Note: the PDK is modified. The flow below ran on ASAP7 with modified .lib files, in which the cells' delays, pin capacitances and power were randomly rescaled. The results are therefore not those of the original ASAP7. The other PDK files (.lef, .gds, wire RC) are unchanged.

## src/rtl/bus_responder.sv

```systemverilog
// bus_responder: 68000 bus-cycle responder.
//   Decodes each address-strobe cycle into a chip select, inserts per-region
//   wait states, then acknowledges with dtack_n. Unmapped cycles and ROM
//   writes are answered with berr_n when BUS_RESPONDER_BERR_TIMEOUT_EN is
//   defined; otherwise they hold (no cs, no ack) until as_n rises.
//   After reset a boot overlay maps ROM at region 0x0 for BOOT_CYCLES
//   acknowledged cycles so the CPU can fetch its reset vectors.
// Ports:
//   clk      bus clock
//   reset_n  asynchronous active-low reset
//   as_n     address strobe from CPU
//   read     1 = read cycle, 0 = write
//   fc       function code (3'b111 = CPU space, never mapped)
//   addr     byte address, only addr[23:16] decoded
//   dtack_n  data transfer acknowledge (registered)
//   berr_n   bus error (registered; tied high without the macro)
//   rom_cs_n / ram_cs_n / io_cs_n  region selects (registered)
//   overlay  1 while the boot overlay is active
module bus_responder #(
  parameter int unsigned ROM_WAIT     = 2,
  parameter int unsigned RAM_WAIT     = 0,
  parameter int unsigned IO_WAIT      = 3,
  parameter int unsigned BERR_TIMEOUT = 64,
  parameter int unsigned BOOT_CYCLES  = 4
) (
  input  logic        clk,
  input  logic        reset_n,
  input  logic        as_n,
  input  logic        read,
  input  logic [2:0]  fc,
  input  logic [23:0] addr,
  output logic        dtack_n,
  output logic        berr_n,
  output logic        rom_cs_n,
  output logic        ram_cs_n,
  output logic        io_cs_n,
  output logic        overlay
);

  typedef enum logic [1:0] {S_IDLE, S_WAIT, S_ACK, S_FAULT} state_t;
  typedef enum logic [1:0] {RG_NONE, RG_ROM, RG_RAM, RG_IO} region_t;

  state_t     r_state, w_nxt_state;
  logic [3:0] r_wcnt, w_nxt_wcnt;
  logic [3:0] r_boot_cnt, w_nxt_boot_cnt;
  logic       r_overlay, w_nxt_overlay;
  logic       r_mapped, w_nxt_mapped;
  logic       r_dtack_n, w_nxt_dtack_n;
  logic [2:0] r_cs_n, w_nxt_cs_n;    // {rom, ram, io}
  logic       w_to_idle;
  region_t    w_region;
  logic       w_unused_addr;

`ifdef BUS_RESPONDER_BERR_TIMEOUT_EN
  logic [7:0] r_tcnt, w_nxt_tcnt;
  logic       r_berr_n, w_nxt_berr_n;
`endif

  assign w_unused_addr = ^addr[15:0];

  // Address decode; the overlay steals region 0x0 for ROM.
  always_comb begin
    w_region = RG_NONE;
    if (fc != 3'b111) begin
      if (addr[23:20] == 4'h0)
        w_region = r_overlay ? RG_ROM : RG_RAM;
      else if (addr[23:20] == 4'hF && !addr[19])
        w_region = RG_ROM;
      else if (addr[23:16] == 8'hFF)
        w_region = RG_IO;
    end
  end

  always_comb begin
    w_nxt_state    = r_state;
    w_nxt_wcnt     = r_wcnt;
    w_nxt_boot_cnt = r_boot_cnt;
    w_nxt_overlay  = r_overlay;
    w_nxt_mapped   = r_mapped;
    w_nxt_dtack_n  = r_dtack_n;
    w_nxt_cs_n     = r_cs_n;
    w_to_idle      = 1'b0;
`ifdef BUS_RESPONDER_BERR_TIMEOUT_EN
    w_nxt_tcnt     = r_tcnt;
    w_nxt_berr_n   = r_berr_n;
`endif
    unique case (r_state)
      S_IDLE: begin
        if (!as_n) begin
          // Unmapped cycles (and ROM writes without the fault path) sit in
          // WAIT with no select until the strobe goes away.
          w_nxt_state = S_WAIT;
          case (w_region)
            RG_ROM: begin
              if (read) begin
                w_nxt_cs_n   = 3'b011;
                w_nxt_wcnt   = 4'(ROM_WAIT);
                w_nxt_mapped = 1'b1;
              end else begin
`ifdef BUS_RESPONDER_BERR_TIMEOUT_EN
                w_nxt_state  = S_FAULT;
                w_nxt_berr_n = 1'b0;
`endif
              end
            end
            RG_RAM: begin
              w_nxt_cs_n   = 3'b101;
              w_nxt_wcnt   = 4'(RAM_WAIT);
              w_nxt_mapped = 1'b1;
            end
            RG_IO: begin
              w_nxt_cs_n   = 3'b110;
              w_nxt_wcnt   = 4'(IO_WAIT);
              w_nxt_mapped = 1'b1;
            end
            default: ;
          endcase
        end
      end
      S_WAIT: begin
        if (as_n) begin
          w_to_idle = 1'b1;
        end else if (r_mapped) begin
          if (r_wcnt == 4'd0) begin
            w_nxt_state   = S_ACK;
            w_nxt_dtack_n = 1'b0;
          end else begin
            w_nxt_wcnt = r_wcnt - 4'd1;
          end
        end
`ifdef BUS_RESPONDER_BERR_TIMEOUT_EN
        else begin
          if (r_tcnt == 8'(BERR_TIMEOUT - 1)) begin
            w_nxt_state  = S_FAULT;
            w_nxt_berr_n = 1'b0;
          end else if (r_tcnt != 8'hFF) begin
            w_nxt_tcnt = r_tcnt + 8'd1;
          end
        end
`endif
      end
      S_ACK: begin
        if (as_n) begin
          w_to_idle = 1'b1;
          if (r_overlay) begin
            w_nxt_boot_cnt = r_boot_cnt + 4'd1;
            if (r_boot_cnt + 4'd1 == 4'(BOOT_CYCLES))
              w_nxt_overlay = 1'b0;
          end
        end
      end
      S_FAULT: begin
        if (as_n)
          w_to_idle = 1'b1;
      end
      default: w_to_idle = 1'b1;
    endcase

    if (w_to_idle) begin
      w_nxt_state   = S_IDLE;
      w_nxt_dtack_n = 1'b1;
      w_nxt_cs_n    = 3'b111;
      w_nxt_wcnt    = 4'd0;
      w_nxt_mapped  = 1'b0;
`ifdef BUS_RESPONDER_BERR_TIMEOUT_EN
      w_nxt_tcnt    = 8'd0;
      w_nxt_berr_n  = 1'b1;
`endif
    end
  end

  always_ff @(posedge clk or negedge reset_n) begin
    if (!reset_n) begin
      r_state    <= S_IDLE;
      r_wcnt     <= '0;
      r_boot_cnt <= '0;
      r_overlay  <= 1'b1;
      r_mapped   <= 1'b0;
      r_dtack_n  <= 1'b1;
      r_cs_n     <= '1;
`ifdef BUS_RESPONDER_BERR_TIMEOUT_EN
      r_tcnt     <= '0;
      r_berr_n   <= 1'b1;
`endif
    end else begin
      r_state    <= w_nxt_state;
      r_wcnt     <= w_nxt_wcnt;
      r_boot_cnt <= w_nxt_boot_cnt;
      r_overlay  <= w_nxt_overlay;
      r_mapped   <= w_nxt_mapped;
      r_dtack_n  <= w_nxt_dtack_n;
      r_cs_n     <= w_nxt_cs_n;
`ifdef BUS_RESPONDER_BERR_TIMEOUT_EN
      r_tcnt     <= w_nxt_tcnt;
      r_berr_n   <= w_nxt_berr_n;
`endif
    end
  end

  assign dtack_n  = r_dtack_n;
  assign rom_cs_n = r_cs_n[2];
  assign ram_cs_n = r_cs_n[1];
  assign io_cs_n  = r_cs_n[0];
  assign overlay  = r_overlay;
`ifdef BUS_RESPONDER_BERR_TIMEOUT_EN
  assign berr_n   = r_berr_n;
`else
  assign berr_n   = 1'b1;
`endif

endmodule

```

## config.mk

```make
export PLATFORM = asap7
export DESIGN_NAME = bus_responder
export DESIGN_NICKNAME = d
export VERILOG_FILES = /design/src/rtl/bus_responder.sv
export SDC_FILE = /design/constraint.sdc
export NUM_CORES = 1
export LEC_CHECK = 0
export ABC_AREA = 1
export BC_NLDM_LIB_FILES = /design/modified/asap7sc7p5t_AO_RVT_FF_nldm_211120.lib /design/modified/asap7sc7p5t_INVBUF_RVT_FF_nldm_220122.lib /design/modified/asap7sc7p5t_OA_RVT_FF_nldm_211120.lib /design/modified/asap7sc7p5t_SIMPLE_RVT_FF_nldm_211120.lib /design/modified/asap7sc7p5t_SEQ_RVT_FF_nldm_220123.lib
export BUFFER_PORTS_ARGS = -buffer_cell BUFx3_ASAP7_75t_R
export CORE_ASPECT_RATIO = 1.4
export CORE_MARGIN = 1
export CORE_UTILIZATION = 57
export CORNER = BC
export CTS_BUF_LIST = BUFx8_ASAP7_75t_R BUFx16f_ASAP7_75t_R
export CTS_CLUSTER_DIAMETER = 20
export DETAILED_ROUTE_END_ITERATION = 10
export HOLD_SLACK_MARGIN = 2.0
export PLACE_DENSITY = 0.95
export SETUP_SLACK_MARGIN = 5.0
export SYNTH_ARGS = -nofsm -noshare
export SYNTH_HDL_FRONTEND = slang
export SYNTH_SLANG_ARGS = --single-unit
```

## constraint.sdc

```tcl
# times in ps, capacitances in fF
create_clock -name clk -period 370 [get_ports clk]
set_input_delay 74 -clock clk [delete_from_list [all_inputs] [get_ports clk]]
set_output_delay 74 -clock clk [all_outputs]
set_load 1 [all_outputs]
```

## asap7_excerpts/config.mk

```make
# Some lines of asap7/config.mk
# The design's config.mk overrides what is set with ?=.
export DONT_USE_CELLS          = *x1p*_ASAP7* *xp*_ASAP7*
export DONT_USE_CELLS          += SDF* ICG*
export MIN_ROUTING_LAYER       ?= M2
export MIN_CLK_ROUTING_LAYER   ?= M4
export MAX_ROUTING_LAYER       ?= M7
```

## asap7_excerpts/tech.lef

```lef
# Some lines of asap7/lef/asap7_tech_1x_201209.lef
LAYER M2
  TYPE ROUTING ;
  DIRECTION HORIZONTAL ;
  WIDTH 0.018 ;
  PITCH 0.045 0.036 ;
END M2
LAYER M3
  TYPE ROUTING ;
  DIRECTION VERTICAL ;
  PITCH 0.036 ;
  WIDTH 0.018 ;
END M3
LAYER M4
  TYPE ROUTING ;
  DIRECTION HORIZONTAL ;
  PITCH 0.048 ;
  WIDTH 0.024 ;
END M4
LAYER M5
  TYPE ROUTING ;
  DIRECTION VERTICAL ;
  PITCH 0.048 ;
  WIDTH 0.024 ;
END M5
LAYER M6
  TYPE ROUTING ;
  DIRECTION HORIZONTAL ;
  PITCH 0.064 ;
  WIDTH 0.032 ;
END M6
LAYER M7
  TYPE ROUTING ;
  DIRECTION VERTICAL ;
  PITCH 0.064 ;
  WIDTH 0.032 ;
  TYPE ROUTING ;
  DIRECTION VERTICAL ;
END M7
# Some lines of asap7/lef/asap7sc7p5t_28_R_1x_220121a.lef
SITE asap7sc7p5t
  CLASS CORE ;
  SIZE 0.054 BY 0.270 ;
END asap7sc7p5t
```

## asap7_excerpts/setRC.tcl

```tcl
# Some lines of asap7/setRC.tcl
# Resistance in kohm and capacitance in fF, per um of wire. Final timing uses extracted values instead.
set_layer_rc -layer M2 -resistance 4.62311E-02 -capacitance 1.84542E-01
set_layer_rc -layer M3 -resistance 3.63251E-02 -capacitance 1.53955E-01
set_layer_rc -layer M4 -resistance 2.03083E-02 -capacitance 1.89434E-01
set_layer_rc -layer M5 -resistance 1.93005E-02 -capacitance 1.71593E-01
set_layer_rc -layer M6 -resistance 1.18619E-02 -capacitance 1.76146E-01
set_layer_rc -layer M7 -resistance 1.25311E-02 -capacitance 1.47030E-01
set_wire_rc -signal -resistance 3.23151E-02 -capacitance 1.73323E-01
set_wire_rc -clock -resistance 5.13971E-02 -capacitance 1.44549E-01
```

## asap7_excerpts/modified/cells.lib

```liberty
/* modified .lib: these are not the original PDK's values */
/* Excerpt of the modified library that the flow read. It holds, for a selection of cell families,
   the type with the most instances after synthesis (run 1). Some cells of the worst setup path
   after synthesis (run 1) are included. Delay tables are given for some arcs of that path, cut to
   the rows and columns near its slews and loads. Of an arc's conditions, only those that set its
   delay on the path are kept. Further tables are examples, with their first few index points only.
   Units and nominal conditions, the same in each file, are given once. Everything else is left out.
   */
/* /design/modified/asap7sc7p5t_AO_RVT_FF_nldm_211120.lib (modified) */
library (asap7sc7p5t_AO_RVT_FF_nldm_211120) {
  delay_model : table_lookup;
  capacitive_load_unit (1,ff);
  leakage_power_unit : "1pW";
  time_unit : "1ps";
  voltage_unit : "1V";
  input_threshold_pct_fall : 50;
  input_threshold_pct_rise : 50;
  nom_voltage : 0.77;
  output_threshold_pct_fall : 50;
  output_threshold_pct_rise : 50;
  slew_lower_threshold_pct_fall : 10;
  slew_lower_threshold_pct_rise : 10;
  slew_upper_threshold_pct_fall : 90;
  slew_upper_threshold_pct_rise : 90;
  lu_table_template (delay_template_7x7_x1) {
    variable_1 : input_net_transition;
    variable_2 : total_output_net_capacitance;
  }
  cell (AO21x1_ASAP7_75t_R) {
    area : 0.08748;
    leakage_power () {
      value : 136.965;
    }
    pin (Y) {
      direction : output;
      function : "(A1 * A2) + (B)";
      max_capacitance : 46.08;
      timing () {
        related_pin : "B";
        timing_sense : positive_unate;
        timing_type : combinational;
        when : "(!A1 * A2)";
        cell_fall (delay_template_7x7_x1) {
          index_1 ("5, 10");
          index_2 ("0.72, 1.44");
          values ( \
            "22.1791, 25.41", \
            "23.829, 27.0624" \
          );
        }
      }
    }
    pin (A1) {
      direction : input;
      capacitance : 0.446406;
      rise_capacitance : 0.446406;
      fall_capacitance : 0.44035;
    }
    pin (A2) {
      direction : input;
      capacitance : 0.456605;
      rise_capacitance : 0.456605;
      fall_capacitance : 0.456481;
    }
    pin (B) {
      direction : input;
      capacitance : 0.456813;
      rise_capacitance : 0.451309;
      fall_capacitance : 0.456813;
    }
  }
}
/* /design/modified/asap7sc7p5t_INVBUF_RVT_FF_nldm_220122.lib (modified) */
library (asap7sc7p5t_INVBUF_RVT_FF_nldm_211120) {
  lu_table_template (delay_template_7x7_x1) {
    variable_1 : input_net_transition;
    variable_2 : total_output_net_capacitance;
  }
  power_lut_template (power_template_7x7_x1) {
    variable_1 : input_transition_time;
    variable_2 : total_output_net_capacitance;
  }
  cell (BUFx6f_ASAP7_75t_R) {
    area : 0.1458;
    leakage_power () {
      value : 302.679;
    }
    pin (Y) {
      direction : output;
      function : "A";
      max_capacitance : 184.32;
      timing () {
        related_pin : "A";
        timing_sense : positive_unate;
        timing_type : combinational;
        cell_fall (delay_template_7x7_x1) {
          index_1 ("10, 20");
          index_2 ("5.76, 11.52");
          values ( \
            "24.5739, 29.1018", \
            "29.6589, 34.1038" \
          );
        }
      }
    }
    pin (A) {
      direction : input;
      capacitance : 1.09319;
      rise_capacitance : 1.09319;
      fall_capacitance : 1.09029;
    }
  }
  cell (INVx1_ASAP7_75t_R) {
    area : 0.04374;
    leakage_power () {
      value : 53.1644;
    }
    pin (Y) {
      direction : output;
      function : "!A";
      max_capacitance : 46.08;
      internal_power () {
        related_pin : "A";
        rise_power (power_template_7x7_x1) {
          index_1 ("5, 10");
          index_2 ("0.72, 1.44, 2.88");
          values ( \
            "0.220121, 0.226704, 0.232106", \
            "0.211939, 0.215901, 0.219911" \
          );
        }
      }
    }
    pin (A) {
      direction : input;
      capacitance : 0.492276;
      rise_capacitance : 0.492248;
      fall_capacitance : 0.492276;
    }
  }
  cell (INVx6_ASAP7_75t_R) {
    area : 0.11664;
    pin (Y) {
      direction : output;
      function : "!A";
      max_capacitance : 368.64;
      timing () {
        related_pin : "A";
        timing_sense : negative_unate;
        timing_type : combinational;
        cell_rise (delay_template_7x7_x1) {
          index_1 ("10, 20");
          index_2 ("5.76, 11.52");
          values ( \
            "6.981, 9.59082", \
            "9.10533, 12.5559" \
          );
        }
      }
    }
    pin (A) {
      direction : input;
      capacitance : 2.7839;
      rise_capacitance : 2.7839;
      fall_capacitance : 2.78226;
    }
  }
}
/* /design/modified/asap7sc7p5t_OA_RVT_FF_nldm_211120.lib (modified) */
library (asap7sc7p5t_OA_RVT_FF_nldm_211120) {
  lu_table_template (delay_template_7x7_x1) {
    variable_1 : input_net_transition;
    variable_2 : total_output_net_capacitance;
  }
  power_lut_template (power_template_7x7_x1) {
    variable_1 : input_transition_time;
    variable_2 : total_output_net_capacitance;
  }
  cell (OAI21x1_ASAP7_75t_R) {
    area : 0.11664;
    leakage_power () {
      value : 132.783;
    }
    pin (Y) {
      direction : output;
      function : "(!A1 * !A2) + (!B)";
      max_capacitance : 46.08;
      timing () {
        related_pin : "B";
        timing_sense : negative_unate;
        timing_type : combinational;
        when : "(!A1 * A2)";
        cell_fall (delay_template_7x7_x1) {
          index_1 ("5, 10");
          index_2 ("2.88, 5.76, 11.52");
          values ( \
            "10.8912, 16.7177, 28.2227", \
            "12.2977, 18.1639, 29.6751" \
          );
        }
      }
      internal_power () {
        related_pin : "B";
        when : "(!A1 * A2)";
        rise_power (power_template_7x7_x1) {
          index_1 ("5, 10");
          index_2 ("0.72, 1.44");
          values ( \
            "0.672496, 0.6855", \
            "0.656917, 0.664764" \
          );
        }
      }
    }
    pin (A1) {
      direction : input;
      capacitance : 0.904623;
      rise_capacitance : 0.904623;
      fall_capacitance : 0.894192;
    }
    pin (A2) {
      direction : input;
      capacitance : 0.787612;
      rise_capacitance : 0.786655;
      fall_capacitance : 0.787612;
    }
    pin (B) {
      direction : input;
      capacitance : 1.00659;
      rise_capacitance : 1.00614;
      fall_capacitance : 1.00659;
    }
  }
}
/* /design/modified/asap7sc7p5t_SIMPLE_RVT_FF_nldm_211120.lib (modified) */
library (asap7sc7p5t_SIMPLE_RVT_FF_nldm_250407) {
  lu_table_template (delay_template_7x7) {
    variable_1 : input_net_transition;
    variable_2 : total_output_net_capacitance;
  }
  cell (AND2x2_ASAP7_75t_R) {
    area : 0.08748;
    cell_leakage_power : 151.707;
    leakage_power () {
      value : 151.707;
    }
    pin (Y) {
      direction : output;
      function : "(A * B)";
      max_capacitance : 92.16;
      timing () {
        related_pin : "A";
        timing_sense : positive_unate;
        timing_type : combinational;
        cell_rise (delay_template_7x7) {
          index_1 ("5, 10, 20");
          index_2 ("1.44, 2.88");
          values ( \
            "17.885, 20.9474", \
            "19.0787, 22.1382", \
            "21.2092, 24.285" \
          );
        }
      }
    }
    pin (A) {
      direction : input;
      capacitance : 0.458077;
      rise_capacitance : 0.458077;
      fall_capacitance : 0.448931;
    }
    pin (B) {
      direction : input;
      capacitance : 0.467379;
      rise_capacitance : 0.466673;
      fall_capacitance : 0.467379;
    }
  }
  cell (NAND2x1_ASAP7_75t_R) {
    area : 0.08748;
    cell_leakage_power : 144.585;
    leakage_power () {
      value : 144.585;
    }
    pin (Y) {
      direction : output;
      function : "(!A) + (!B)";
      max_capacitance : 46.08;
      timing () {
        related_pin : "A";
        timing_sense : negative_unate;
        timing_type : combinational;
        cell_rise (delay_template_7x7) {
          index_1 ("5, 10, 20");
          index_2 ("0.72, 1.44");
          values ( \
            "10.3916, 13.0746", \
            "12.5879, 15.287", \
            "16.4744, 19.6858" \
          );
        }
      }
    }
    pin (A) {
      direction : input;
      capacitance : 0.992662;
      rise_capacitance : 0.992662;
      fall_capacitance : 0.961685;
    }
    pin (B) {
      direction : input;
      capacitance : 0.994106;
      rise_capacitance : 0.992625;
      fall_capacitance : 0.994106;
    }
  }
  cell (NOR2x1_ASAP7_75t_R) {
    area : 0.08748;
    cell_leakage_power : 77.9839;
    leakage_power () {
      value : 77.9839;
    }
    pin (Y) {
      direction : output;
      function : "(!A * !B)";
      max_capacitance : 46.08;
    }
    pin (A) {
      direction : input;
      capacitance : 0.99139;
      rise_capacitance : 0.958003;
      fall_capacitance : 0.99139;
    }
    pin (B) {
      direction : input;
      capacitance : 1.00481;
      rise_capacitance : 1.00481;
      fall_capacitance : 1.00303;
    }
  }
  cell (NOR2x2_ASAP7_75t_R) {
    area : 0.1458;
    pin (Y) {
      direction : output;
      function : "(!A * !B)";
      max_capacitance : 92.16;
      timing () {
        related_pin : "B";
        timing_sense : negative_unate;
        timing_type : combinational;
        cell_fall (delay_template_7x7) {
          index_1 ("5, 10");
          index_2 ("1.44, 2.88");
          values ( \
            "10.504, 13.7973", \
            "12.9006, 16.4442" \
          );
        }
      }
    }
    pin (A) {
      direction : input;
      capacitance : 1.91856;
      rise_capacitance : 1.85529;
      fall_capacitance : 1.91856;
    }
    pin (B) {
      direction : input;
      capacitance : 2.02619;
      rise_capacitance : 2.02619;
      fall_capacitance : 2.02235;
    }
  }
  cell (OR2x4_ASAP7_75t_R) {
    area : 0.11664;
    cell_leakage_power : 193.837;
    leakage_power () {
      value : 193.837;
    }
    pin (Y) {
      direction : output;
      function : "(A) + (B)";
      max_capacitance : 184.32;
      timing () {
        related_pin : "A";
        timing_sense : positive_unate;
        timing_type : combinational;
        cell_rise (delay_template_7x7) {
          index_1 ("5, 10, 20");
          index_2 ("2.88, 5.76, 11.52");
          values ( \
            "26.3794, 30.0629, 36.2832", \
            "28.5482, 32.2353, 38.447", \
            "32.9022, 36.5856, 42.7966" \
          );
        }
      }
    }
    pin (A) {
      direction : input;
      capacitance : 0.406841;
      rise_capacitance : 0.398157;
      fall_capacitance : 0.406841;
    }
    pin (B) {
      direction : input;
      capacitance : 0.406065;
      rise_capacitance : 0.406065;
      fall_capacitance : 0.405657;
    }
  }
  cell (TIEHIx1_ASAP7_75t_R) {
    area : 0.04374;
    cell_leakage_power : 1.82483;
    leakage_power () {
      value : 1.82483;
    }
    pin (H) {
      direction : output;
      function : "1";
    }
  }
  cell (XOR2x2_ASAP7_75t_R) {
    area : 0.16038;
    cell_leakage_power : 258.661;
    leakage_power () {
      value : 258.661;
    }
    pin (Y) {
      direction : output;
      function : "(A * !B) + (!A * B)";
      max_capacitance : 92.16;
      timing () {
        related_pin : "A";
        timing_sense : non_unate;
        timing_type : combinational;
        cell_rise (delay_template_7x7) {
          index_1 ("5, 10");
          index_2 ("1.44, 2.88, 5.76");
          values ( \
            "21.8279, 24.2709, 28.4294", \
            "23.2145, 25.6613, 29.8191" \
          );
        }
      }
    }
    pin (A) {
      direction : input;
      capacitance : 0.826536;
      rise_capacitance : 0.762537;
      fall_capacitance : 0.826536;
    }
    pin (B) {
      direction : input;
      capacitance : 0.897844;
      rise_capacitance : 0.897844;
      fall_capacitance : 0.892416;
    }
  }
}
/* /design/modified/asap7sc7p5t_SEQ_RVT_FF_nldm_220123.lib (modified) */
library (asap7sc7p5t_SEQ_RVT_FF_nldm_220123) {
  lu_table_template (delay_template_7x7) {
    variable_1 : input_net_transition;
    variable_2 : total_output_net_capacitance;
  }
  power_lut_template (passive_power_template_7x1) {
    variable_1 : input_transition_time;
  }
  cell (DFFASRHQNx1_ASAP7_75t_R) {
    area : 0.37908;
    leakage_power () {
      value : 223.085;
    }
    pin (QN) {
      direction : output;
      function : "IQN";
      max_capacitance : 46.08;
      timing () {
        related_pin : "CLK";
        timing_sense : non_unate;
        timing_type : rising_edge;
        cell_rise (delay_template_7x7) {
          index_1 ("5, 10, 20");
          index_2 ("0.72, 1.44");
          values ( \
            "44.3327, 48.571", \
            "46.1508, 50.4012", \
            "49.4002, 53.651" \
          );
        }
      }
    }
    pin (CLK) {
      direction : input;
      capacitance : 0.387427;
      rise_capacitance : 0.387427;
      fall_capacitance : 0.387278;
      internal_power () {
        when : "(!D * !RESETN * !SETN * !QN)";
        rise_power (passive_power_template_7x1) {
          index_1 ("5, 10, 20");
          values ( \
            "0.357915, 0.352736, 0.34772" \
          );
        }
      }
    }
    pin (D) {
      direction : input;
      capacitance : 0.48004;
      rise_capacitance : 0.48004;
      fall_capacitance : 0.477793;
    }
    pin (RESETN) {
      direction : input;
      capacitance : 0.61824;
      rise_capacitance : 0.61824;
      fall_capacitance : 0.616233;
    }
    pin (SETN) {
      direction : input;
      capacitance : 0.896634;
      rise_capacitance : 0.894825;
      fall_capacitance : 0.896634;
    }
    ff (IQN,IQNN) {
      clear : "!SETN";
      clocked_on : "CLK";
      next_state : "!D";
      preset : "!RESETN";
    }
  }
}
```

The following results are with the modified .lib, not the original.
## Use of the excerpt's cells after synthesis (run 1)

Instances and area:

| cell | number | area (µm²) |
|---|---|---|
| OAI21x1 | 31 | 3.616 |
| INVx1 | 25 | 1.094 |
| DFFASRHQNx1 | 16 | 6.065 |
| NAND2x1 | 12 | 1.050 |
| AND2x2 | 7 | 0.612 |
| AO21x1 | 7 | 0.612 |
| NOR2x1 | 7 | 0.612 |
| XOR2x2 | 3 | 0.481 |
| NOR2x2 | 2 | 0.292 |
| BUFx6f | 1 | 0.146 |
| INVx6 | 1 | 0.117 |
| OR2x4 | 1 | 0.117 |
| TIEHIx1 | 1 | 0.044 |
| types not in the excerpt (11) | 22 | 2.187 |
| all cells | 136 | 17.044 |

## Slew, load and delay along the worst setup path after synthesis (run 1)

No wires, ideal clock.

- Path type: input -> register
- Input arrival: 74.0 ps

Arcs:

| cell | arc | edge in and out | input slew (ps) | fanout | load capacitance (fF) | cell delay (ps) |
|---|---|---|---|---|---|---|
| INVx3 | A to Y | rise to fall | 0.0 | 5 | 2.71 | 3.6 |
| AO21x1 | B to Y | fall to fall | 4.6 | 1 | 1.09 | 23.7 |
| BUFx6f | A to Y | fall to fall | 14.2 | 6 | 7.22 | 27.9 |
| INVx6 | A to Y | fall to rise | 15.9 | 5 | 4.28 | 7.4 |
| NOR2x2 | B to Y | rise to fall | 8.5 | 2 | 1.79 | 13.1 |
| OAI21x1 | B to Y | fall to rise | 14.1 | 1 | 0.79 | 6.6 |
| OAI21x1 | A2 to Y | rise to fall | 12.8 | 5 | 4.53 | 15.4 |
| INVx2 | A to Y | fall to rise | 26.8 | 1 | 1.01 | 7.8 |
| OAI21x1 | B to Y | rise to fall | 9.1 | 4 | 3.15 | 12.6 |
| OAI21x1 | A2 to Y | fall to rise | 21.1 | 1 | 0.48 | 10.0 |

- Arrival time: 202.0 ps
- Required time: 351.9 ps
- Setup slack: 149.9 ps

The following results are with the modified .lib, not the original.
==> qor.json, run 1 <==
{
  "synth.yosys.seq_area_share": {"value": 35.6, "unit": "%"},
  "root_buffer": {"value": "BUFx8_ASAP7_75t_R"},
  "io_pins": {"value": 37},
  "hpwlAfterDp": {"value": 258, "unit": "um"},
  "postSynth.topFlopCell": {"value": "DFFASRHQNx1_ASAP7_75t_R"},
  "diodes": {"value": 0},
  "synth_top_area_cell": {"value": "DFFASRHQNx1_ASAP7_75t_R"},
  "gate_count_post_synth": {"value": 136},
  "post_cts_resize_count": {"value": 0},
  "placed_cells": {"value": 215},
  "level_count_of_the_clock_h_tree": {"value": 1},
  "first_iter_violations": {"value": 11},
  "postSynth.asyncResetShare": {"value": 100, "unit": "%"},
  "synth.top_cells.by_count": {"value": "OAI21x1_ASAP7_75t_R, INVx1_ASAP7_75t_R, DFFASRHQNx1_ASAP7_75t_R"},
  "synth.lib_cells_used.distinct": {"value": 24},
  "syn_area_per_cell": {"value": 0.125, "unit": "sq um"},
  "r2r_setup_slack": {"value": 136, "unit": "ps"},
  "detail_route.drc_violations": {"value": 0},
  "route.vias.total": {"value": 1208},
  "grtUsageTotal": {"value": 7.73, "unit": "%"},
  "highest_layer": {"value": "M5"},
  "dp_worst_setup_slack": {"value": 112, "unit": "ps"},
  "final_slew_viol_count": {"value": 0},
  "yosys-top-cells-area": {"value": "DFFASRHQNx1_ASAP7_75t_R, OAI21x1_ASAP7_75t_R, INVx1_ASAP7_75t_R"},
  "first_global_vias": {"value": 1259},
  "total_leakage_power": {"value": 16.0, "unit": "nW"},
  "finalCritPeriodShare": {"value": 65.0, "unit": "%"},
  "timing.critical_path.from_type": {"value": "register"},
  "max_freq": {"value": 4160, "unit": "MHz"},
  "cts_tree": {"value": "done"},
  "post_cts_hold_buffer_count": {"value": 0},
  "outcome": {"value": "completed"},
  "final_hold_viol_count": {"value": 0},
  "clkSinkCount": {"value": 16},
  "grt_pass1_wl": {"value": 523, "unit": "um"},
  "detail_route.first_pass.iterations": {"value": 2},
  "die_span_in_y": {"value": 8.47, "unit": "um"},
  "required_time_of_the_worst_setup_path": {"value": 296, "unit": "ps"},
  "floorplan.rows": {"value": 23},
  "drt.antenna.violating_nets": {"value": 0},
  "drive_gt1_share": {"value": 26.6, "unit": "%"},
  "synthesis_stage_register_bit_count": {"value": 16},
  "wl_m4": {"value": 23, "unit": "um"},
  "finClkSkew": {"value": 1.59, "unit": "ps"},
  "routed-wl-m3": {"value": 179, "unit": "um"},
  "width_of_the_die": {"value": 6.62, "unit": "um"},
  "dieArea": {"value": 56.1, "unit": "sq um"},
  "layout-area-overhead-vs-synth": {"value": 24.6, "unit": "%"},
  "design.core.area": {"value": 28.5, "unit": "sq um"},
  "arrival": {"value": 166, "unit": "ps"},
  "slew-limit-headroom": {"value": 74.4, "unit": "%"},
  "vdd.ir_drop.worst": {"value": 0.00945, "unit": "V"},
  "totalWireLength": {"value": 306, "unit": "um"},
  "min_path_type": {"value": "in2async"},
  "hold-worst-slack": {"value": 23.3, "unit": "ps"},
  "post-synth-top-count-cell": {"value": "OAI21x1_ASAP7_75t_R"},
  "grt_setup_unrepaired": {"value": "no"},
  "grt_max_degree": {"value": 17},
  "yosys.area.top_type_share": {"value": 35.6, "unit": "%"},
  "critical_path.endpoint_type": {"value": "output port"},
  "gp_congestion": {"value": 0.502},
  "syn_area": {"value": 17.0, "unit": "sq um"},
  "nets": {"value": 205},
  "post_layout_nonfiller_instances": {"value": 219},
  "number_of_buffers_created_by_cts": {"value": 3},
  "numPortBuffers": {"value": 19},
  "timing.setup.tns": {"value": 0, "unit": "ps"},
  "tightest_slew": {"value": 81.9, "unit": "ps"},
  "critPathMaxFanout": {"value": 4},
  "powerDensity": {"value": 21600, "unit": "nW/um^2"},
  "post_cts.repair.setup_buffers": {"value": 0},
  "worst_skew_pair.late_latency": {"value": 56, "unit": "ps"},
  "cap_violations": {"value": 0},
  "initial_core_util": {"value": 59.8, "unit": "%"},
  "timing.final.setup_violations": {"value": 0},
  "clk_transition_reported_paths": {"value": 16, "unit": "ps"},
  "drt-wirelength-per-cell": {"value": 1.40, "unit": "um"},
  "synth.yosys.warnings": {"value": 1},
  "globalRoute.totalOverflow": {"value": 0},
  "final.min_clock_period": {"value": 240, "unit": "ps"},
  "route.layer.m2.wl": {"value": 90, "unit": "um"},
  "critical_path_class": {"value": "reg2out"},
  "final.setup.worst_slack": {"value": 130, "unit": "ps"},
  "clock_tree.buffer_depth": {"value": 2},
  "route.detailed.vias_per_inst": {"value": 5.52}
}
-- cell type report --
type | count | area (sq um)
flip-flops and latches | 16 | 6.07
well taps | 46 | 1.34
fillers | 141 | 7.28
repair buffers | 19 | 1.66
tie cells | 17 | 0.744
clock buffers | 4 | 0.700
inverters | 32 | 1.57
multi-input cells | 85 | 9.14
-- state kept, by name, summed over array words and instances, names as in the netlist --
signal,flops
r_state,2
r_boot_cnt,4
r_cs_n,3
overlay,1
r_wcnt,4
dtack_n,1
r_mapped,1
-- placed cells by master, fill, tap and decap left out, drive strengths merged, types with 3 or more instances in the layout --
| master | n |
|---|---|
| AND2 | 7 |
| AND3 | 5 |
| AO21 | 7 |
| BUF | 23 |
| DFFASRHQN | 16 |
| INV | 32 |
| NAND2 | 13 |
| NAND3 | 3 |
| NOR2 | 9 |
| OAI21 | 31 |
| TIEHI | 17 |
| XOR2 | 3 |
-- report_power, final --
part	internal [mW]	switching [mW]
sequential	0.115	0.0222
combinational	0.125	0.129
clock	0.0475	0.0196
-- cells by family after synthesis --
family | after synthesis | synth area share, %
flip-flops | 16 | 35.6
other | 1 | 0.257
AND/OR/NAND/NOR | 41 | 23.8
AO/OA/AOI/OAI | 41 | 27.0
buffers and inverters | 34 | 10.5
XOR/XNOR | 3 | 2.82
-- layer usage --
metal,GRT usage [%],vias up
M7,0,-
M6,0,0
M5,3.48,0
M4,3.47,15
M3,18.4,52
M2,11.9,658
M1,-,483
-- final timing paths --
kind                                        start                      to  cells after the start
setup / recovery              overlay$_DFFE_PN1P_                 overlay                      2
hold / removal                            reset_n    r_mapped$_DFFE_PN0P_                      1
setup reg to reg           r_state[1]$_DFFE_PN0P_   r_cs_n[1]$_DFFE_PN1P_                      8
max in group asynchronous                 reset_n     overlay$_DFFE_PN1P_                      1
hold reg to reg            r_state[0]$_DFFE_PN0P_  r_state[0]$_DFFE_PN0P_                      1
min in group clk           r_state[0]$_DFFE_PN0P_  r_state[0]$_DFFE_PN0P_                      1
-- worst max-delay path: stages (launching register included) --
cell and delay, ps:
DFFASRHQNx1_ASAP7_75t_R 61, INVx1_ASAP7_75t_R 22, BUFx3_ASAP7_75t_R 28
-- per-stage QoR --
step	util (%)	area, sq um	power [mW]
3_3_place_gp	72.0	20.5	0.383
3_5_place_dp	72.0	20.5	0.391
4_1_cts	74.5	21.2	0.458
6_report	74.5	21.2	0.458
2_1_floorplan	-	17.7	0.354
5_1_grt	74.5	21.2	0.474
(Power assumes the default switching activity.)
==> inputs of run 2 (changes only) <==
--- a/config.mk
+++ b/config.mk
@@ -10,13 +10,13 @@
 export BUFFER_PORTS_ARGS = -buffer_cell BUFx3_ASAP7_75t_R
 export CORE_ASPECT_RATIO = 1.4
 export CORE_MARGIN = 1
-export CORE_UTILIZATION = 57
+export CORE_UTILIZATION = 53
 export CORNER = BC
 export CTS_BUF_LIST = BUFx8_ASAP7_75t_R BUFx16f_ASAP7_75t_R
 export CTS_CLUSTER_DIAMETER = 20
 export DETAILED_ROUTE_END_ITERATION = 10
 export HOLD_SLACK_MARGIN = 2.0
-export PLACE_DENSITY = 0.95
+export PLACE_DENSITY = 0.91
 export SETUP_SLACK_MARGIN = 5.0
 export SYNTH_ARGS = -nofsm -noshare
 export SYNTH_HDL_FRONTEND = slang
==> constraint.sdc (replaced) <==
# times in ps, capacitances in fF
create_clock -name clk -period 250 [get_ports clk]
set_input_delay 50 -clock clk [delete_from_list [all_inputs] [get_ports clk]]
set_output_delay 50 -clock clk [all_outputs]
set_load 1 [all_outputs]
The following results are with the modified .lib, not the original.
==> run 2 against run 1 <==
Net effect: count of clock-buffer cells in the layout did not move; wire length fell by 4.2%; sequential power rose by 47%; critical endpoint is now r_cs_n[1]$_DFFE_PN1P_; largest cell class unchanged; largest power group unchanged; highest routed layer unchanged.
==> qor.json, run 2 (synthesis results as in run 1) <==
{
  "final_slew_viol_count": {"value": 0},
  "power_report.internal_total": {"value": 0.425, "unit": "mW"},
  "diodes": {"value": 0},
  "r2r-start": {"value": "r_state[1]$_DFFE_PN0P_"},
  "floorplan.rows": {"value": 24},
  "worst_skew_pair.late_latency": {"value": 55, "unit": "ps"},
  "detail_route.drc_violations": {"value": 0},
  "clock_tree.buffer_depth": {"value": 2},
  "clkSinkCount": {"value": 16},
  "highest_layer": {"value": "M5"},
  "design.core.area": {"value": 30.8, "unit": "sq um"},
  "timing.final.setup_violations": {"value": 0},
  "root_buffer": {"value": "BUFx8_ASAP7_75t_R"},
  "critical_path.endpoint_type": {"value": "register"},
  "final.min_clock_period": {"value": 230, "unit": "ps"},
  "tightest_slew": {"value": 80.0, "unit": "ps"},
  "largest_registers": {"value": "r_boot_cnt x4, r_wcnt x4, r_cs_n x3"},
  "power_frac_seq": {"value": 30.0, "unit": "%"},
  "totalWireLength": {"value": 293, "unit": "um"},
  "gp_congestion": {"value": 0.482},
  "numPortBuffers": {"value": 19},
  "slew-limit-headroom": {"value": 75.0, "unit": "%"},
  "powerDensity": {"value": 31600, "unit": "nW/um^2"},
  "first_iter_violations": {"value": 16},
  "die_span_in_y": {"value": 8.71, "unit": "um"},
  "cap_violations": {"value": 0},
  "critical_path_start": {"value": "r_state[1]$_DFFE_PN0P_"},
  "post_cts_resize_count": {"value": 0},
  "final_core_util": {"value": 69.4, "unit": "%"},
  "globalRoute.totalOverflow": {"value": 0},
  "arrival": {"value": 270, "unit": "ps"},
  "hold-worst-slack": {"value": 19.9, "unit": "ps"},
  "max_freq": {"value": 4340, "unit": "MHz"},
  "grt_max_degree": {"value": 17},
  "drive_gt1_share": {"value": 27.0, "unit": "%"},
  "final_hold_viol_count": {"value": 0},
  "route.detailed.vias_per_inst": {"value": 5.31},
  "finalCritPeriodShare": {"value": 92.1, "unit": "%"},
  "layout-area-overhead-vs-synth": {"value": 25.3, "unit": "%"},
  "drt.antenna.violating_nets": {"value": 0},
  "switching_portion_of_total_power": {"value": 37.0, "unit": "%"},
  "io_pins": {"value": 37},
  "finClkSkew": {"value": 1.45, "unit": "ps"},
  "hpwlAfterDp": {"value": 247, "unit": "um"},
  "combinationalPowerShare": {"value": 55.6, "unit": "%"},
  "number_of_buffers_created_by_cts": {"value": 3},
  "critPathMaxFanout": {"value": 7},
  "cts_tree": {"value": "done"},
  "timing.setup.tns": {"value": 0, "unit": "ps"},
  "nets": {"value": 206},
  "final_cell_mix": {"value": "OAI21x1_ASAP7_75t_R, INVx1_ASAP7_75t_R, BUFx3_ASAP7_75t_R"},
  "grt_pass1_wl": {"value": 513, "unit": "um"},
  "dieArea": {"value": 59.2, "unit": "sq um"},
  "drt-wirelength-per-cell": {"value": 1.32, "unit": "um"},
  "total_leakage_power": {"value": 16.1, "unit": "nW"},
  "switchingPower": {"value": 0.250, "unit": "mW"},
  "wl_m4": {"value": 26, "unit": "um"},
  "grtUsageTotal": {"value": 6.85, "unit": "%"},
  "min_path_type": {"value": "in2async"},
  "clk_transition_reported_paths": {"value": 15, "unit": "ps"},
  "initial_core_util": {"value": 55.4, "unit": "%"},
  "outcome": {"value": "completed"},
  "required_time_of_the_worst_setup_path": {"value": 290, "unit": "ps"},
  "first_global_vias": {"value": 1256},
  "route.vias.total": {"value": 1178},
  "width_of_the_die": {"value": 6.79, "unit": "um"},
  "timing.critical_path.from_type": {"value": "register"},
  "critical_path_class": {"value": "reg2reg"},
  "vdd.ir_drop.worst": {"value": 0.0107, "unit": "V"},
  "power.share.clock": {"value": 14.4, "unit": "%"},
  "grt_setup_unrepaired": {"value": "no"},
  "level_count_of_the_clock_h_tree": {"value": 1},
  "routed-wl-m3": {"value": 171, "unit": "um"},
  "detail_route.first_pass.iterations": {"value": 4},
  "mostFrequentLayoutCell": {"value": "OAI21x1_ASAP7_75t_R"},
  "route.layer.m2.wl": {"value": 87, "unit": "um"}
}
## run 2: cell count changes in the layout (fill, tap and decap cells not counted), sizes merged
cell and delta:
BUF +1
## run 2: layout make-up
class,count,area (sq um)
flip-flops and latches,16,6.07
multi-input cells,85,9.14
inverters,32,1.57
fillers,152,9.43
well taps,48,1.40
clock buffers,4,0.700
repair buffers,20,1.74
tie cells,17,0.744
## run 2: power groups by stage
stage          clock network (mW)  logic, mW  registers, mW
3_5_place_dp                    0      0.373          0.205
4_1_cts                    0.0975      0.376          0.203
6_report                   0.0973      0.375          0.202
5_1_grt                    0.0999      0.394          0.205
3_3_place_gp                    0      0.364          0.203
2_1_floorplan                   0      0.324          0.200
## run 2: worst paths after layout
path / slack [ps] / cells after the start / endpoint
worst max-delay path: 20 / 8 / r_cs_n[1]$_DFFE_PN1P_
worst min-delay path: 20 / 2 / r_mapped$_DFFE_PN0P_
worst max register to register: 20 / 8 / r_cs_n[1]$_DFFE_PN1P_
worst min register to register: 48 / 3 / r_cs_n[2]$_DFFE_PN1P_
max in group asynchronous: 197 / 2 / overlay$_DFFE_PN1P_
min in group clk: 27 / 3 / r_state[1]$_DFFE_PN0P_
## run 2: layer usage
layer,track usage [%],up-vias
M5,2.16,0
M6,0,0
M7,0,-
M4,2.32,11
M1,-,485
M3,15.4,57
M2,12.9,625
## run 2: critical path: stages, from the launching register on
cell and delay (ps):
DFFASRHQNx1_ASAP7_75t_R 65, AO21x1_ASAP7_75t_R 59, INVx6_ASAP7_75t_R 14, NOR2x2_ASAP7_75t_R 16, OAI21x1_ASAP7_75t_R 8, OAI21x1_ASAP7_75t_R 17, INVx2_ASAP7_75t_R 9, OAI21x1_ASAP7_75t_R 14
OAI21x1_ASAP7_75t_R 11
## run 2: timing repair
item | 4_1_cts | 5_1_grt
setup buffers | 0 | 0
hold endpoints to repair | 11 | 0
hold buffers | 1 | 0
## run 2: through the flow
stage                     worst slack (ps)  cells  instance area [sq um]  power (mW)
final                                 19.7    222                   21.4       0.675
after CTS                             19.1    222                   21.4       0.676
after global routing                  10.4    222                   21.4       0.700
after global placement                20.9    217                   20.6       0.567
after detailed placement              17.6    217                   20.6       0.578
after floorplan                       41.6    152                   17.7       0.523
==> inputs of run 3 (changes only) <==
--- a/config.mk
+++ b/config.mk
@@ -9,12 +9,12 @@
 export BC_NLDM_LIB_FILES = /design/modified/asap7sc7p5t_AO_RVT_FF_nldm_211120.lib /design/modified/asap7sc7p5t_INVBUF_RVT_FF_nldm_220122.lib /design/modified/asap7sc7p5t_OA_RVT_FF_nldm_211120.lib /design/modified/asap7sc7p5t_SIMPLE_RVT_FF_nldm_211120.lib /design/modified/asap7sc7p5t_SEQ_RVT_FF_nldm_220123.lib
 export BUFFER_PORTS_ARGS = -buffer_cell BUFx3_ASAP7_75t_R
 export CORE_ASPECT_RATIO = 1.4
-export CORE_MARGIN = 1
 export CORE_UTILIZATION = 53
 export CORNER = BC
 export CTS_BUF_LIST = BUFx8_ASAP7_75t_R BUFx16f_ASAP7_75t_R
 export CTS_CLUSTER_DIAMETER = 20
 export DETAILED_ROUTE_END_ITERATION = 10
+export GPL_TIMING_DRIVEN = 0
 export HOLD_SLACK_MARGIN = 2.0
 export PLACE_DENSITY = 0.91
 export SETUP_SLACK_MARGIN = 5.0
The following results are with the modified .lib, not the original.
==> run 3 against run 2 <==
Net effect: hold slack improved by 0.64 ps; critical endpoint is now r_cs_n[0]$_DFFE_PN1P_; global-route usage increased by 0.29 points; total power decreased by 2.3%; first-iteration DRC count decreased by 25%; setup slack improved by 5.3 ps; cell count increased by 0.45%; register-to-register slack improved by 5 ps; clock skew increased by 0.15 ps; die area unchanged; maximum frequency increased by 2.3%; non-clock buffer count increased by 2; sequential power about the same.
==> qor.json, run 3 (synthesis results as in run 1) <==
{
  "nets": {"value": 208},
  "max_freq": {"value": 4440, "unit": "MHz"},
  "width_of_the_die": {"value": 6.79, "unit": "um"},
  "initial_core_util": {"value": 55.4, "unit": "%"},
  "cap_violations": {"value": 0},
  "dieArea": {"value": 59.2, "unit": "sq um"},
  "totalWireLength": {"value": 291, "unit": "um"},
  "tightest_slew": {"value": 52.8, "unit": "ps"},
  "critical_path_class": {"value": "reg2reg"},
  "number_of_buffers_created_by_cts": {"value": 3},
  "outcome": {"value": "completed"},
  "design.core.area": {"value": 30.8, "unit": "sq um"},
  "timing.final.setup_violations": {"value": 0},
  "vdd.ir_drop.worst": {"value": 0.00999, "unit": "V"},
  "route.vias.total": {"value": 1198},
  "clkSinkCount": {"value": 16},
  "largest_registers": {"value": "r_boot_cnt x4, r_wcnt x4, r_cs_n x3"},
  "final.min_clock_period": {"value": 225, "unit": "ps"},
  "grt_setup_unrepaired": {"value": "no"},
  "final_cell_mix": {"value": "OAI21x1_ASAP7_75t_R, INVx1_ASAP7_75t_R, BUFx3_ASAP7_75t_R"},
  "drt.antenna.violating_nets": {"value": 0},
  "arrival": {"value": 265, "unit": "ps"},
  "level_count_of_the_clock_h_tree": {"value": 1},
  "detail_route.drc_violations": {"value": 0},
  "post_cts_resize_count": {"value": 0},
  "post_cts_hold_buffer_count": {"value": 1},
  "grtUsageTotal": {"value": 7.14, "unit": "%"},
  "drive_gt1_share": {"value": 27.4, "unit": "%"},
  "clk_transition_reported_paths": {"value": 15, "unit": "ps"},
  "clock_tree.buffer_depth": {"value": 2},
  "min_path_type": {"value": "in2async"},
  "final_hold_viol_count": {"value": 0},
  "gp_congestion": {"value": 0.482},
  "diodes": {"value": 0},
  "first_global_vias": {"value": 1279},
  "totalPowerFinal": {"value": 0.660, "unit": "mW"},
  "final_slew_viol_count": {"value": 0},
  "layout-area-overhead-vs-synth": {"value": 25.6, "unit": "%"},
  "detail_route.first_pass.iterations": {"value": 3},
  "slew-limit-headroom": {"value": 83.5, "unit": "%"},
  "post_cts.repair.setup_buffers": {"value": 0},
  "worst_skew_pair.late_latency": {"value": 55, "unit": "ps"},
  "drt-wirelength-per-cell": {"value": 1.30, "unit": "um"},
  "critPathMaxFanout": {"value": 7},
  "numPortBuffers": {"value": 19},
  "io_pins": {"value": 37},
  "required_time_of_the_worst_setup_path": {"value": 290, "unit": "ps"},
  "die_span_in_y": {"value": 8.71, "unit": "um"},
  "grt_pass1_wl": {"value": 540, "unit": "um"},
  "hold-worst-slack": {"value": 20.6, "unit": "ps"},
  "grt_max_degree": {"value": 17},
  "finClkSkew": {"value": 1.60, "unit": "ps"},
  "cts_tree": {"value": "done"},
  "critical_path.endpoint_type": {"value": "register"},
  "timing.critical_path.from_type": {"value": "register"},
  "final_core_util": {"value": 69.5, "unit": "%"},
  "globalRoute.totalOverflow": {"value": 0},
  "finalCritPeriodShare": {"value": 90.0, "unit": "%"},
  "root_buffer": {"value": "BUFx8_ASAP7_75t_R"},
  "timing.setup.tns": {"value": 0, "unit": "ps"},
  "floorplan.rows": {"value": 24},
  "mostFrequentLayoutCell": {"value": "OAI21x1_ASAP7_75t_R"},
  "total_leakage_power": {"value": 16.3, "unit": "nW"},
  "first_iter_violations": {"value": 12},
  "route.detailed.vias_per_inst": {"value": 5.37},
  "worst_r2r_path_depth": {"value": 9},
  "powerDensity": {"value": 30800, "unit": "nW/um^2"},
  "hpwlAfterDp": {"value": 256, "unit": "um"}
}
-- run 3: changes by cell type in the layout (fill, tap and decap cells not counted), sizes merged --
cell	previous run	this run
BUF	24	25
-- run 3: stage by stage --
step	cells	worst slack [ps]	area [sq um]
3_5_place_dp	219	21.3	20.8
4_1_cts	223	24.7	21.4
2_1_floorplan	152	41.6	17.7
6_report	223	25.0	21.4
3_3_place_gp	219	24.9	20.8
5_1_grt	223	15.9	21.4
-- run 3: final timing paths --
check                      slack, ps              startpoint                     end
max in group asynchronous        197                 reset_n     overlay$_DFFE_PN1P_
min reg2reg                       48  r_state[0]$_DFFE_PN0P_  r_state[0]$_DFFE_PN0P_
min                               21                 reset_n  r_state[0]$_DFFE_PN0P_
min in group clk                  27                    as_n  r_state[1]$_DFFE_PN0P_
max reg2reg                       25  r_state[1]$_DFFE_PN0P_   r_cs_n[0]$_DFFE_PN1P_
max                               25  r_state[1]$_DFFE_PN0P_   r_cs_n[0]$_DFFE_PN1P_
-- run 3: area by class of cell --
| cell class | count | area [sq um] |
|---|---|---|
| fill | 164 | 9.39 |
| tie | 17 | 0.744 |
| timing repair buffer | 20 | 1.74 |
| clock buffer | 3 | 0.525 |
| tap | 48 | 1.40 |
| inverter | 32 | 1.57 |
| multi-input combinational | 85 | 9.14 |
| buffer | 2 | 0.219 |
| sequential | 16 | 6.07 |
-- run 3: critical path, cell delays in order (launching register included) --
cell	delay (ps)
DFFASRHQNx1_ASAP7_75t_R	65
AO21x1_ASAP7_75t_R	34
BUFx6f_ASAP7_75t_R	29
INVx6_ASAP7_75t_R	8
NOR2x2_ASAP7_75t_R	15
OAI21x1_ASAP7_75t_R	8
OAI21x1_ASAP7_75t_R	17
INVx2_ASAP7_75t_R	8
OAI21x1_ASAP7_75t_R	14
OAI21x1_ASAP7_75t_R	11
-- run 3: layer usage --
layer | routed length [um] | track usage, %
M2 | 89 | 14.2
M3 | 167 | 15.2
M4 | 24 | 2.62
M5 | 9 | 2.44
M6 | 0 | 0
M7 | 0 | 0
-- run 3: where the power goes --
part	total, mW	switching, mW	internal [mW]
Sequential	0.202	0.0318	0.170
Combinational	0.379	0.190	0.189
Clock	0.0789	0.0259	0.0529
